$ cat config.mk
export PLATFORM = ihp-sg13g2
export DESIGN_NAME = reader_fifo_serializer
export DESIGN_NICKNAME = d
export VERILOG_FILES = /design/src/rtl/reader_fifo_serializer.sv
export SDC_FILE = /design/constraint.sdc
export NUM_CORES = 1
export LEC_CHECK = 0
export BUFFER_PORTS_ARGS = -buffer_cell sg13g2_buf_2
export CORE_ASPECT_RATIO = 1.25
export CORE_MARGIN = 20
export CORE_UTILIZATION = 50
export CTS_BUF_LIST = sg13g2_buf_4 sg13g2_buf_8
export DETAILED_ROUTE_END_ITERATION = 7
export PLACE_DENSITY_LB_ADDON = 0.2
export SETUP_SLACK_MARGIN = 0.5
export SYNTH_ARGS = -nofsm -noshare
export SYNTH_HDL_FRONTEND = slang
export SYNTH_SLANG_ARGS = --single-unit
$ cat constraint.sdc
create_clock -name CLK -period 2.1 [get_ports CLK]
set_input_delay 0.21 -clock CLK [delete_from_list [all_inputs] [get_ports CLK]]
set_output_delay 0.21 -clock CLK [all_outputs]
set_load 0.01 [all_outputs]
$ cat src/rtl/reader_fifo_serializer.sv
// reader_fifo_serializer: pops 32-bit reader-FIFO words and streams them one byte per cycle with lane index.
// Define SERIALIZER_MSB_FIRST_EN to present lanes 3..0 within each word instead of 0..3.
module reader_fifo_serializer #(
  parameter int LEN_WIDTH  = 6,
  parameter int DATA_WIDTH = 32
) (
  input  logic                  CLK,
  input  logic                  RESET,
  input  logic                  i_start,
  input  logic [LEN_WIDTH-1:0]  i_length,
  input  logic                  i_fifo_empty,
  input  logic [DATA_WIDTH-1:0] i_fifo_dout,
  output logic                  o_fifo_rd_en,
  output logic [7:0]            o_serialized_output,
  output logic                  o_serialized_output_valid,
  output logic [1:0]            o_serialize_counter,
  output logic                  o_busy,
  output logic                  o_done,
  output logic                  o_underflow
);
  typedef enum logic [2:0] {IDLE, REQ, LOAD, STREAM, DONE} state_t;
  state_t state, state_n;
  logic [LEN_WIDTH-2:0] words_left;
  logic [1:0] tail, lane, end_lane;
  logic [DATA_WIDTH-1:0] word;
  logic cur_last, pf, at_end, reload;
`ifdef SERIALIZER_MSB_FIRST_EN
  localparam logic [1:0] FIRST = 2'd3, PF_LANE = 2'd1, FULL_END = 2'd0, STEP = 2'd3;
  assign end_lane = 2'd0 - tail;
`else
  localparam logic [1:0] FIRST = 2'd0, PF_LANE = 2'd2, FULL_END = 2'd3, STEP = 2'd1;
  assign end_lane = tail - 2'd1;
`endif
  // pf holds whether the prefetch issued on the lane just before the word's final lane
  assign at_end = state == STREAM && lane == (cur_last ? end_lane : FULL_END);
  assign reload = at_end && !cur_last && pf;
  always_ff @(posedge CLK) state <= RESET ? IDLE : state_n;
  always_comb begin
    state_n = state;
    case (state)
      IDLE:    state_n = i_start ? (i_length == '0 ? DONE : REQ) : IDLE;
      REQ:     state_n = o_fifo_rd_en ? LOAD : REQ;
      LOAD:    state_n = STREAM;
      STREAM:  state_n = !at_end ? STREAM : cur_last ? DONE : pf ? STREAM : REQ;
      default: state_n = IDLE;
    endcase
  end
  always_comb begin
    o_fifo_rd_en = !i_fifo_empty && (state == REQ || (state == STREAM && lane == PF_LANE && words_left != '0));
    o_serialized_output_valid = state == STREAM;
    o_serialized_output = state == STREAM ? word[8*lane +: 8] : 8'd0;
    o_serialize_counter = state == STREAM ? lane : 2'd0;
    o_busy = state == REQ || state == LOAD || state == STREAM;
    o_done = state == DONE;
  end
  always_ff @(posedge CLK) begin
    if (RESET) begin
      words_left  <= '0;
      tail        <= '0;
      lane        <= '0;
      word        <= '0;
      cur_last    <= 1'b0;
      pf          <= 1'b0;
      o_underflow <= 1'b0;
    end else begin
      pf <= o_fifo_rd_en;
      if (state == IDLE && i_start) begin
        words_left  <= {1'b0, i_length[LEN_WIDTH-1:2]} + (LEN_WIDTH-1)'(|i_length[1:0]);
        tail        <= i_length[1:0];
        o_underflow <= 1'b0;
      end else if (o_fifo_rd_en) words_left <= words_left - (LEN_WIDTH-1)'(1);
      if (state == LOAD || reload) begin
        word     <= i_fifo_dout;
        lane     <= FIRST;
        cur_last <= words_left == '0;
      end else if (state == STREAM) lane <= lane + STEP;
      if (at_end && !cur_last && !pf) o_underflow <= 1'b1;
    end
  end
endmodule
# After elaboration in Yosys (flattened, before gate mapping)

Cells that the tools add are included.

Multiplexer cells: 14
Shifts and indexed selects: 1
Eq/ne operators: 6
Divide/modulo/power cells: 0
Bitwise gates (word level): 0
Reductions and logical operators: 23
Order comparisons: 0
$mul: 0
$add $sub $neg: 4

Operator list:

| operator                                                            | number |
|---|---|
| 32-bit by 6-bit indexed part select with 8-bit output               | 1 |
| 3-bit two-way mux                                                   | 4 |
| 3-bit one-hot mux with 4 select lines                               | 1 |
| 5-bit two-way mux                                                   | 2 |
| 1-bit logical AND                                                   | 8 |
| 2-bit two-way mux                                                   | 4 |
| 8-bit two-way mux                                                   | 1 |
| 3-bit by 2-bit == test with 1-bit output (second input constant)    | 2 |
| 6-bit logical NOT                                                   | 1 |
| 4-bit by 1-bit adder with 5-bit output                              | 1 |
| 5-bit logical NOT                                                   | 1 |
| 5-bit nonzero test                                                  | 1 |
| 5-bit by 1-bit subtractor with 5-bit output (second input constant) | 1 |
| 1-bit logical OR                                                    | 4 |
| 2-bit nonzero test                                                  | 2 |
| 2-bit OR reduction                                                  | 2 |
| 3-bit by 1-bit == test with 1-bit output (second input constant)    | 1 |
| 3-bit == test (second input constant)                               | 1 |
| 1-bit logical NOT                                                   | 3 |
| 3-bit logical NOT                                                   | 1 |
| 2-bit by 1-bit adder with 2-bit output (second input constant)      | 1 |
| 2-bit == test                                                       | 1 |
| 2-bit == test (second input constant)                               | 1 |
| 1-bit two-way mux                                                   | 2 |
| 2-bit by 1-bit subtractor with 2-bit output (second input constant) | 1 |

Memory bits (writable): 0
Register bits: 47
Memories: 0
Output and inout bits: 15
Latch bits: 0
Input bits: 42
ROM bits: 0

# Logic depth before layout (Yosys ltp)

Gate-level depths: netlist of run 1.

Depth in word-level cells: 8
Mapped depth: 8
Mapped depth without buffers: 5

# Least setup slack after synthesis of run 1

OpenSTA, ideal clock, no wires.

Path type: reg-to-reg
Start: register state[2]
End: register word[10]
Data required time: 1.972 ns
Arrival: 0.955 ns
Setup slack: 1.017 ns
Path buffers: 3
Setup time: 0.128 ns
Cell stages (with the launch flop): 9
Cell sequence: dfrbpq_1 buf_8 nand3b_1 nor2_2 a21o_1 buf_8 buf_16 nand2_2 a21oi_2

Longest elaborated chain between the ends: 5
Elaborated cells between the ends (all ways): 6
Classes of those cells: eq/ne (2); reduce/logical (4)

Ends and longest elaborated chain:

| element                                  | line | text |
|---|---|---|
| start: declaration                       | 22   | `state_t state, state_n;` |
| start signal: assignment                 | 37   | `always_ff @(posedge CLK) state <= RESET ? IDLE : state_n;` |
| 3-bit by 2-bit == test with 1-bit output | 35   | `assign at_end = state == STREAM && lane == (cur_last ? end_lane : FULL_END);` |
| 1-bit logical AND                        | 35   |  |
| 1-bit logical AND (2 in series)          | 36   | `assign reload = at_end && !cur_last && pf;` |
| 1-bit logical OR (*)                     | 72   | `if (state == LOAD \|\| reload) begin` |
| end signal: assignment                   | 73   | `word <= i_fifo_dout;` |
| end: declaration                         | 25   | `logic [DATA_WIDTH-1:0] word;` |

Every way passes the cells marked *; elsewhere a longest branch is shown, timed or not.
A chain may end at the register's enable or synchronous reset.

# Final worst setup path of run 1

Start: register state[0]
End: register word[12]

The elaborated chain is that of the path after synthesis.

==> results of run 1 <==
## metrics by stage
step                setup slack, ns  utilization, %  std cells  area [um^2]
global placement             0.6726           59.16        396         5790
global route                 0.5040           60.66        406         5937
CTS                          0.5233           60.57        406         5928
detailed placement           0.6142           59.16        396         5790
finish                       0.6082           60.66        406         5937
floorplan                     1.017               -        334         5387
## critical path, delay by kind of cell (launching register included)
| kind | cells | cell delay [ns] |
|---|---|---|
| AO/OA/AOI/OAI | 2 | 0.32 |
| buffers and inverters | 2 | 0.44 |
| flip-flops | 1 | 0.26 |
| AND/OR/NAND/NOR | 3 | 0.33 |
## layer usage
layer,up-vias,track usage (%),wire [um]
Metal5,-,0,0
Metal4,0,0,208
Metal3,29,8.744,3357
Metal2,899,19.19,5465
Metal1,1208,-,-
## flip-flops by register name, indices dropped and copies added, names as in the netlist
register     flops
word            32
words_left       5
state            3
lane             2
tail             2
cur_last         1
o_underflow      1
pf               1
## layout make-up
| cell class | instances | area [um^2] | share of cell area [%] |
|---|---|---|---|
| multi-input combinational | 213 | 2415 | 40.68 |
| sequential | 47 | 2302 | 38.78 |
| timing repair buffer | 80 | 693.1 | 11.67 |
| tie | 47 | 341.1 | 5.746 |
| clock buffer | 9 | 130.6 | 2.200 |
| inverter | 9 | 48.99 | 0.8252 |
| clock inverter | 1 | 5.443 | 0.09169 |
## kinds of logic (layout without fill, tap and decap cells)
group / count (synthesis) / after routing / synth area share, %
and+or+nand+nor: 132 / 132 / 23.84
AOI/OAI and AO/OA: 65 / 65 / 15.62
DFF: 47 / 47 / 45.57
buffers and inverters: 27 / 99 / 6.499
xor gates and xnor gates: 8 / 8 / 2.298
muxes: 8 / 8 / 6.032
other: 1 / 47 / 0.1436
## timing repair
item	CTS	global route
gates resized for setup	1	3
setup buffers	0	0
endpoints found under the setup margin	1	6
## power by group
part | internal [mW] | switching (mW)
registers | 1.28 | 0.0288
logic | 0.118 | 0.141
clock network | 0.159 | 0.191
## placed cells by master, fill, tap and decap left out, drive strengths merged, types with 4 or more instances in the layout
cell type,Yosys,final
a21o,6,6
a21oi,51,51
and2,4,4
buf,18,89
dfrbpq,47,47
inv,9,10
mux4,8,8
nand2,73,73
nand2b,5,5
nand3,4,4
nand3b,4,4
nor2,14,14
nor2b,15,15
nor3,5,5
o21ai,5,5
tiehi,1,47
xnor2,7,7
## synth_stat cells, drive strengths merged
library cell	count	area [um^2]
nand4	3	32.66
or4	1	14.52
o21ai	5	45.36
mux4	8	304.8
nor3	5	45.36
dfrbpq	47	2302
nor2b	15	136.1
nand2b	5	45.36
buf	18	279.4
nand3b	4	50.80
or2	1	9.072
a221oi	1	14.52
nor4	3	54.43
xnor2	7	101.6
a22oi	2	21.70
nand3	4	36.29
nor2	14	105.2
a21oi	51	631.4
and2	4	36.29
xor2	1	14.52
inv	9	48.99
a21o	6	76.20
tiehi	1	7.258
nand2	73	638.7
## worst max-delay path by stage
| stage | cells past startpoint | start | end |
|---|---|---|---|
| 4_1_cts | 5 | lane[1] | o_fifo_rd_en |
| 5_1_grt | 5 | lane[1] | o_fifo_rd_en |
| 3_3_place_gp | 7 | state[0] | word[24] |
| 6_report | 7 | state[0] | word[12] |
| 3_5_place_dp | 7 | state[0] | word[1] |
| 2_1_floorplan | 8 | state[2] | word[10] |
==> results.yml, run 1 <==
timing:
  slew_headroom_pct: 86.11
  fin_crit_sh_pct: 71.04
  skew_ns: 0.003762
  timing.fmax_mhz: 670.4
  fanout_violations: 0
  tightestPinTransition_ns: 0.3484
  period_needed_ns: 1.492
  setup-violations-final: 0
  rsz0062_at_grt: "false"
  slew_viol_final: 0
  tns_ns: 0
  whs_ns: 0.1423
  final_hold_viol_count: 0
critical_path:
  required_ns: 2.21
  cp-end-kind: "register"
  crit_arrival_ns: 1.60
  worstSetupPathType: "register to register"
  cpMostUsedCell: "buf_1"
  crit_path_start_kind: "register"
  path_max_fanout: 8
  rrSetupSlack_ns: 0.61
  timing.rr.start: "state[0]"
  r2r-end: "word[12]"
  slowest_stage: "buf_1"
  cp_cell_sequence: "nand3b_1 -> buf_1 -> nor2_2 -> a21o_1 -> buf_1 -> nand2_2 -> a21oi_2"
  cpPeakStageDelay_ns: 0.27
  reg2reg_depth: 7
detailed_routing:
  wl_per_cell_um: 22.25
  drcViolationCount: 0
  ant_nets: 0
  drt_iter0_markers: 84
  num_vias: 2136
  wl_um: 9032
  via_per_inst: 5.261
  first_pass_iters: 4
pwr:
  power_density_nw_per_um2: 323.6
  p_leak_nw: 263.6
  finalPower_mw: 1.921
  vdd_ir_drop_max_v: 0.003004
placement:
  place_congestion: 0.5057
  numPortBuffers: 56
  hpwl_um: 7343
min_path:
  holdCritStartpoint: "i_fifo_dout[6]"
  hold_path_class: "input pin to register"
  hold_end: "word[6]"
  min_path_cells: 3
cells_and_area:
  insertedDiodeCount: 0
  drive_gt1_share_pct: 32.51
  nNetsFinal: 449
  syn_to_final_growth_pct: 17.49
  fillers: 545
status:
  status: "completed"
global_routing:
  grt_overflow: 0
  grt_pass1_wl_um: 14570
  grtUsageTotal_pct: 6.617
  antenna_found_initial: 0
  first_global_vias: 2304
  grt_max_degree: 9
clock_network:
  clk_pin_slew_ns: 0.05
  postCtsHoldBufs: 0
  numCtsBuffers: 9
  htree_levels: 3
  clock_latency_ns: 0.23
  clock_sink_count: 47
  cts_root_buffer: "buf_4"
  tritoncts: "built"
  clock_path_buffers: 2
yosys:
  ys_ff_latch: 47
  synth_seq_area_share_pct: 45.57
  netlist_instances: 288
  syn_area_per_cell_um2: 17.55
  synth_cell_types: 31
  synth.cell_area_um2: 5053
  yosys_warnings: 1
die:
  die_h_um: 152.4
  die_w_um: 129.9
  rows: 29
  io-pin-count: 57
  nWellTaps: 0
  core_um2: 9787
  die-area_um2: 19800
  start_util_pct: 51.63
flow_run:
  drv_cap: 0
Power figures use the tool's default switching activity.
==> run 2, diff against run 1 <==
--- a/config.mk
+++ b/config.mk
@@ -5,6 +5,7 @@
 export SDC_FILE = /design/constraint.sdc
 export NUM_CORES = 1
 export LEC_CHECK = 0
+export ABC_AREA = 1
 export BUFFER_PORTS_ARGS = -buffer_cell sg13g2_buf_2
 export CORE_ASPECT_RATIO = 1.25
 export CORE_MARGIN = 20
==> constraint.sdc (replaced) <==
create_clock -name CLK -period 1.2 [get_ports CLK]
set_input_delay 0.12 -clock CLK [delete_from_list [all_inputs] [get_ports CLK]]
set_output_delay 0.12 -clock CLK [all_outputs]
set_load 0.01 [all_outputs]
==> run 2 against run 1 <==
Net effect: the flow now finishes with violations (setup timing); combinational power grew to 3.4 times the previous value; largest power group unchanged; worst hold slack lost 0.085 ns; highest routed layer unchanged; utilization grew 13 points; largest cell class unchanged.
==> results.yml, run 2 <==
status:
  status: "complete, but fails checks"
  violations: "setup timing"
timing:
  whs_ns: 0.05771
  fin_ws_ns: -0.02786
  slew_headroom_pct: 86.66
  final_hold_viol_count: 0
  timing.fmax_mhz: 814.4
  slew_viol_final: 0
  period_needed_ns: 1.228
  fanout_violations: 0
  tightestPinTransition_ns: 0.3345
  setup-violations-final: 5
  skew_ns: 0.009468
  fin_crit_sh_pct: 102.3
  rsz0062_at_grt: "true"
global_routing:
  grt-busiest-layer: "Metal2"
  use_metal2_pct: 22.14
  first_global_vias: 2812
  antenna_found_initial: 0
  globalRoutemetal4Util_pct: 0.4603
  grtUsageTotal_pct: 7.738
  grt_use_metal3_pct: 10.04
  grt_overflow: 0
  grt_pass1_wl_um: 17810
  grt_max_degree: 9
die:
  start_util_pct: 53.04
  core_um2: 10100
  rows: 29
  die-area_um2: 20650
  die_h_um: 155.7
  io-pin-count: 57
  nWellTaps: 0
  die_w_um: 132.6
clock_network:
  postCtsHoldBufs: 0
  clock_sink_count: 47
  numCtsBuffers: 9
  tritoncts: "built"
  clock_latency_ns: 0.23
  clock_path_buffers: 2
  htree_levels: 3
  cts_root_buffer: "buf_4"
  clk_pin_slew_ns: 0.05
yosys:
  synth_seq_area_share_pct: 42.97
  yosysMostFrequentCell: "nand2_1"
  yosys.area.top_type: "dfrbpq_1"
  synth.cell_area_um2: 5358
  netlist_instances: 397
  synth_top_area_share_pct: 42.97
  ys_ff_latch: 47
  synth_top_flop_cell: "dfrbpq_1"
  synth_cell_types: 27
  yosys_warnings: 1
  synth.area.top_cells: "dfrbpq_1 43%, nand2_1 9.1%, nand2b_2 7.9%"
  syn_area_per_cell_um2: 13.50
  yosys-top-cells-count: "67 x nand2_1, 48 x inv_1, 47 x dfrbpq_1, 44 x nand3_1, 35 x nor2b_1"
pwr:
  vdd_ir_drop_max_v: 0.005709
  p_leak_nw: 222.5
  finalPower_mw: 3.926
  power_density_nw_per_um2: 528.8
detailed_routing:
  first_pass_iters: 4
  wl_per_cell_um: 20.57
  drt_iter0_markers: 171
  wl_um: 11500
  drcViolationCount: 0
  num_vias: 2861
  ant_nets: 0
  via_per_inst: 5.118
flow_run:
  drv_cap: 0
placement:
  dp_slack_ns: -0.05319
  hpwl_um: 8693
  dp.cells: 527
  numPortBuffers: 56
  place_congestion: 0.5136
cells_and_area:
  largest_registers: "word: 32 flops, words_left: 5 flops, state: 3 flops"
  nNetsFinal: 596
  fin_cells: 559
  mostFrequentLayoutCell: "buf_2"
  insertedDiodeCount: 0
  drive_gt1_share_pct: 34.88
  syn_to_final_growth_pct: 38.57
  largest_reg_flops: 32
  final_cell_mix: "67 x buf_2, 58 x nand2_1, 51 x inv_1"
  largest-register: "word"
critical_path:
  required_ns: 1.08
  crit_path_start_kind: "register"
  path_max_fanout: 2
  crit_arrival_ns: 1.11
  worstSetupPathType: "register to primary output"
  cp-end-kind: "primary output"
min_path:
  hold_path_class: "input pin to register"
run 2: cell type report:
cell class	instances	area (um^2)
clock inverters	7	38.10
tie cells	47	341.1
repair buffers	120	1577
multi-input cells	278	2709
clock buffers	9	130.6
flip-flops and latches	47	2321
inverters	51	308.4
fillers	497	2678
run 2: critical path: stages (launching register included):
cell and delay (ns):
dfrbpq_2 0.20, inv_4 0.03, nand3_1 0.09, buf_2 0.12
inv_4 0.03, buf_1 0.07, nand3_1 0.11, buf_2 0.12
nand2_2 0.03, buf_2 0.09
run 2: worst paths after layout:
check	startpoint	end	slack, ns	cells after the start
setup reg to reg	state[2]	words_left[0]	-0.01	12
hold / removal	RESET	pf	0.06	2
hold reg to reg	o_underflow	o_underflow	0.31	2
setup / recovery	state[2]	o_fifo_rd_en	-0.03	9
run 2: timing repair:
action                                  CTS  global route
cloned                                    0             0
pin swaps                                10             9
gates resized for setup                  74            21
setup buffers                            14             2
endpoints found under the setup margin   61            61
run 2: stage by stage:
step	instance area, um^2	TNS [ns]	utilization, %
2_1_floorplan	5750	0	-
3_3_place_gp	6530	-0.2256	64.64
3_5_place_dp	6530	-1.069	64.64
4_1_cts	7305	-0.03135	72.31
5_1_grt	7425	-3.283	73.49
6_report	7425	-0.05047	73.49
run 2: metal layers:
layer,vias up,wire [um]
Metal1,1555,-
Metal2,1231,6694
Metal3,75,4163
Metal4,0,641
Metal5,-,0
run 2: logic make-up (layout without fill, tap and decap cells):
group | after synthesis | count (layout) | share of synthesized area (%)
and+or+nand+nor | 225 | 225 | 38.30
xor gates and xnor gates | 4 | 4 | 1.084
buffers and inverters | 71 | 187 | 9.211
AOI/OAI and AO/OA | 49 | 49 | 8.297
other | 1 | 47 | 0.1355
DFF | 47 | 47 | 42.97
run 2: report_power, final:
| group | switching, mW | internal [mW] |
|---|---|---|
| clock | 0.365 | 0.294 |
| sequential | 0.0539 | 2.33 |
| combinational | 0.418 | 0.469 |
| total | 0.837 | 3.09 |
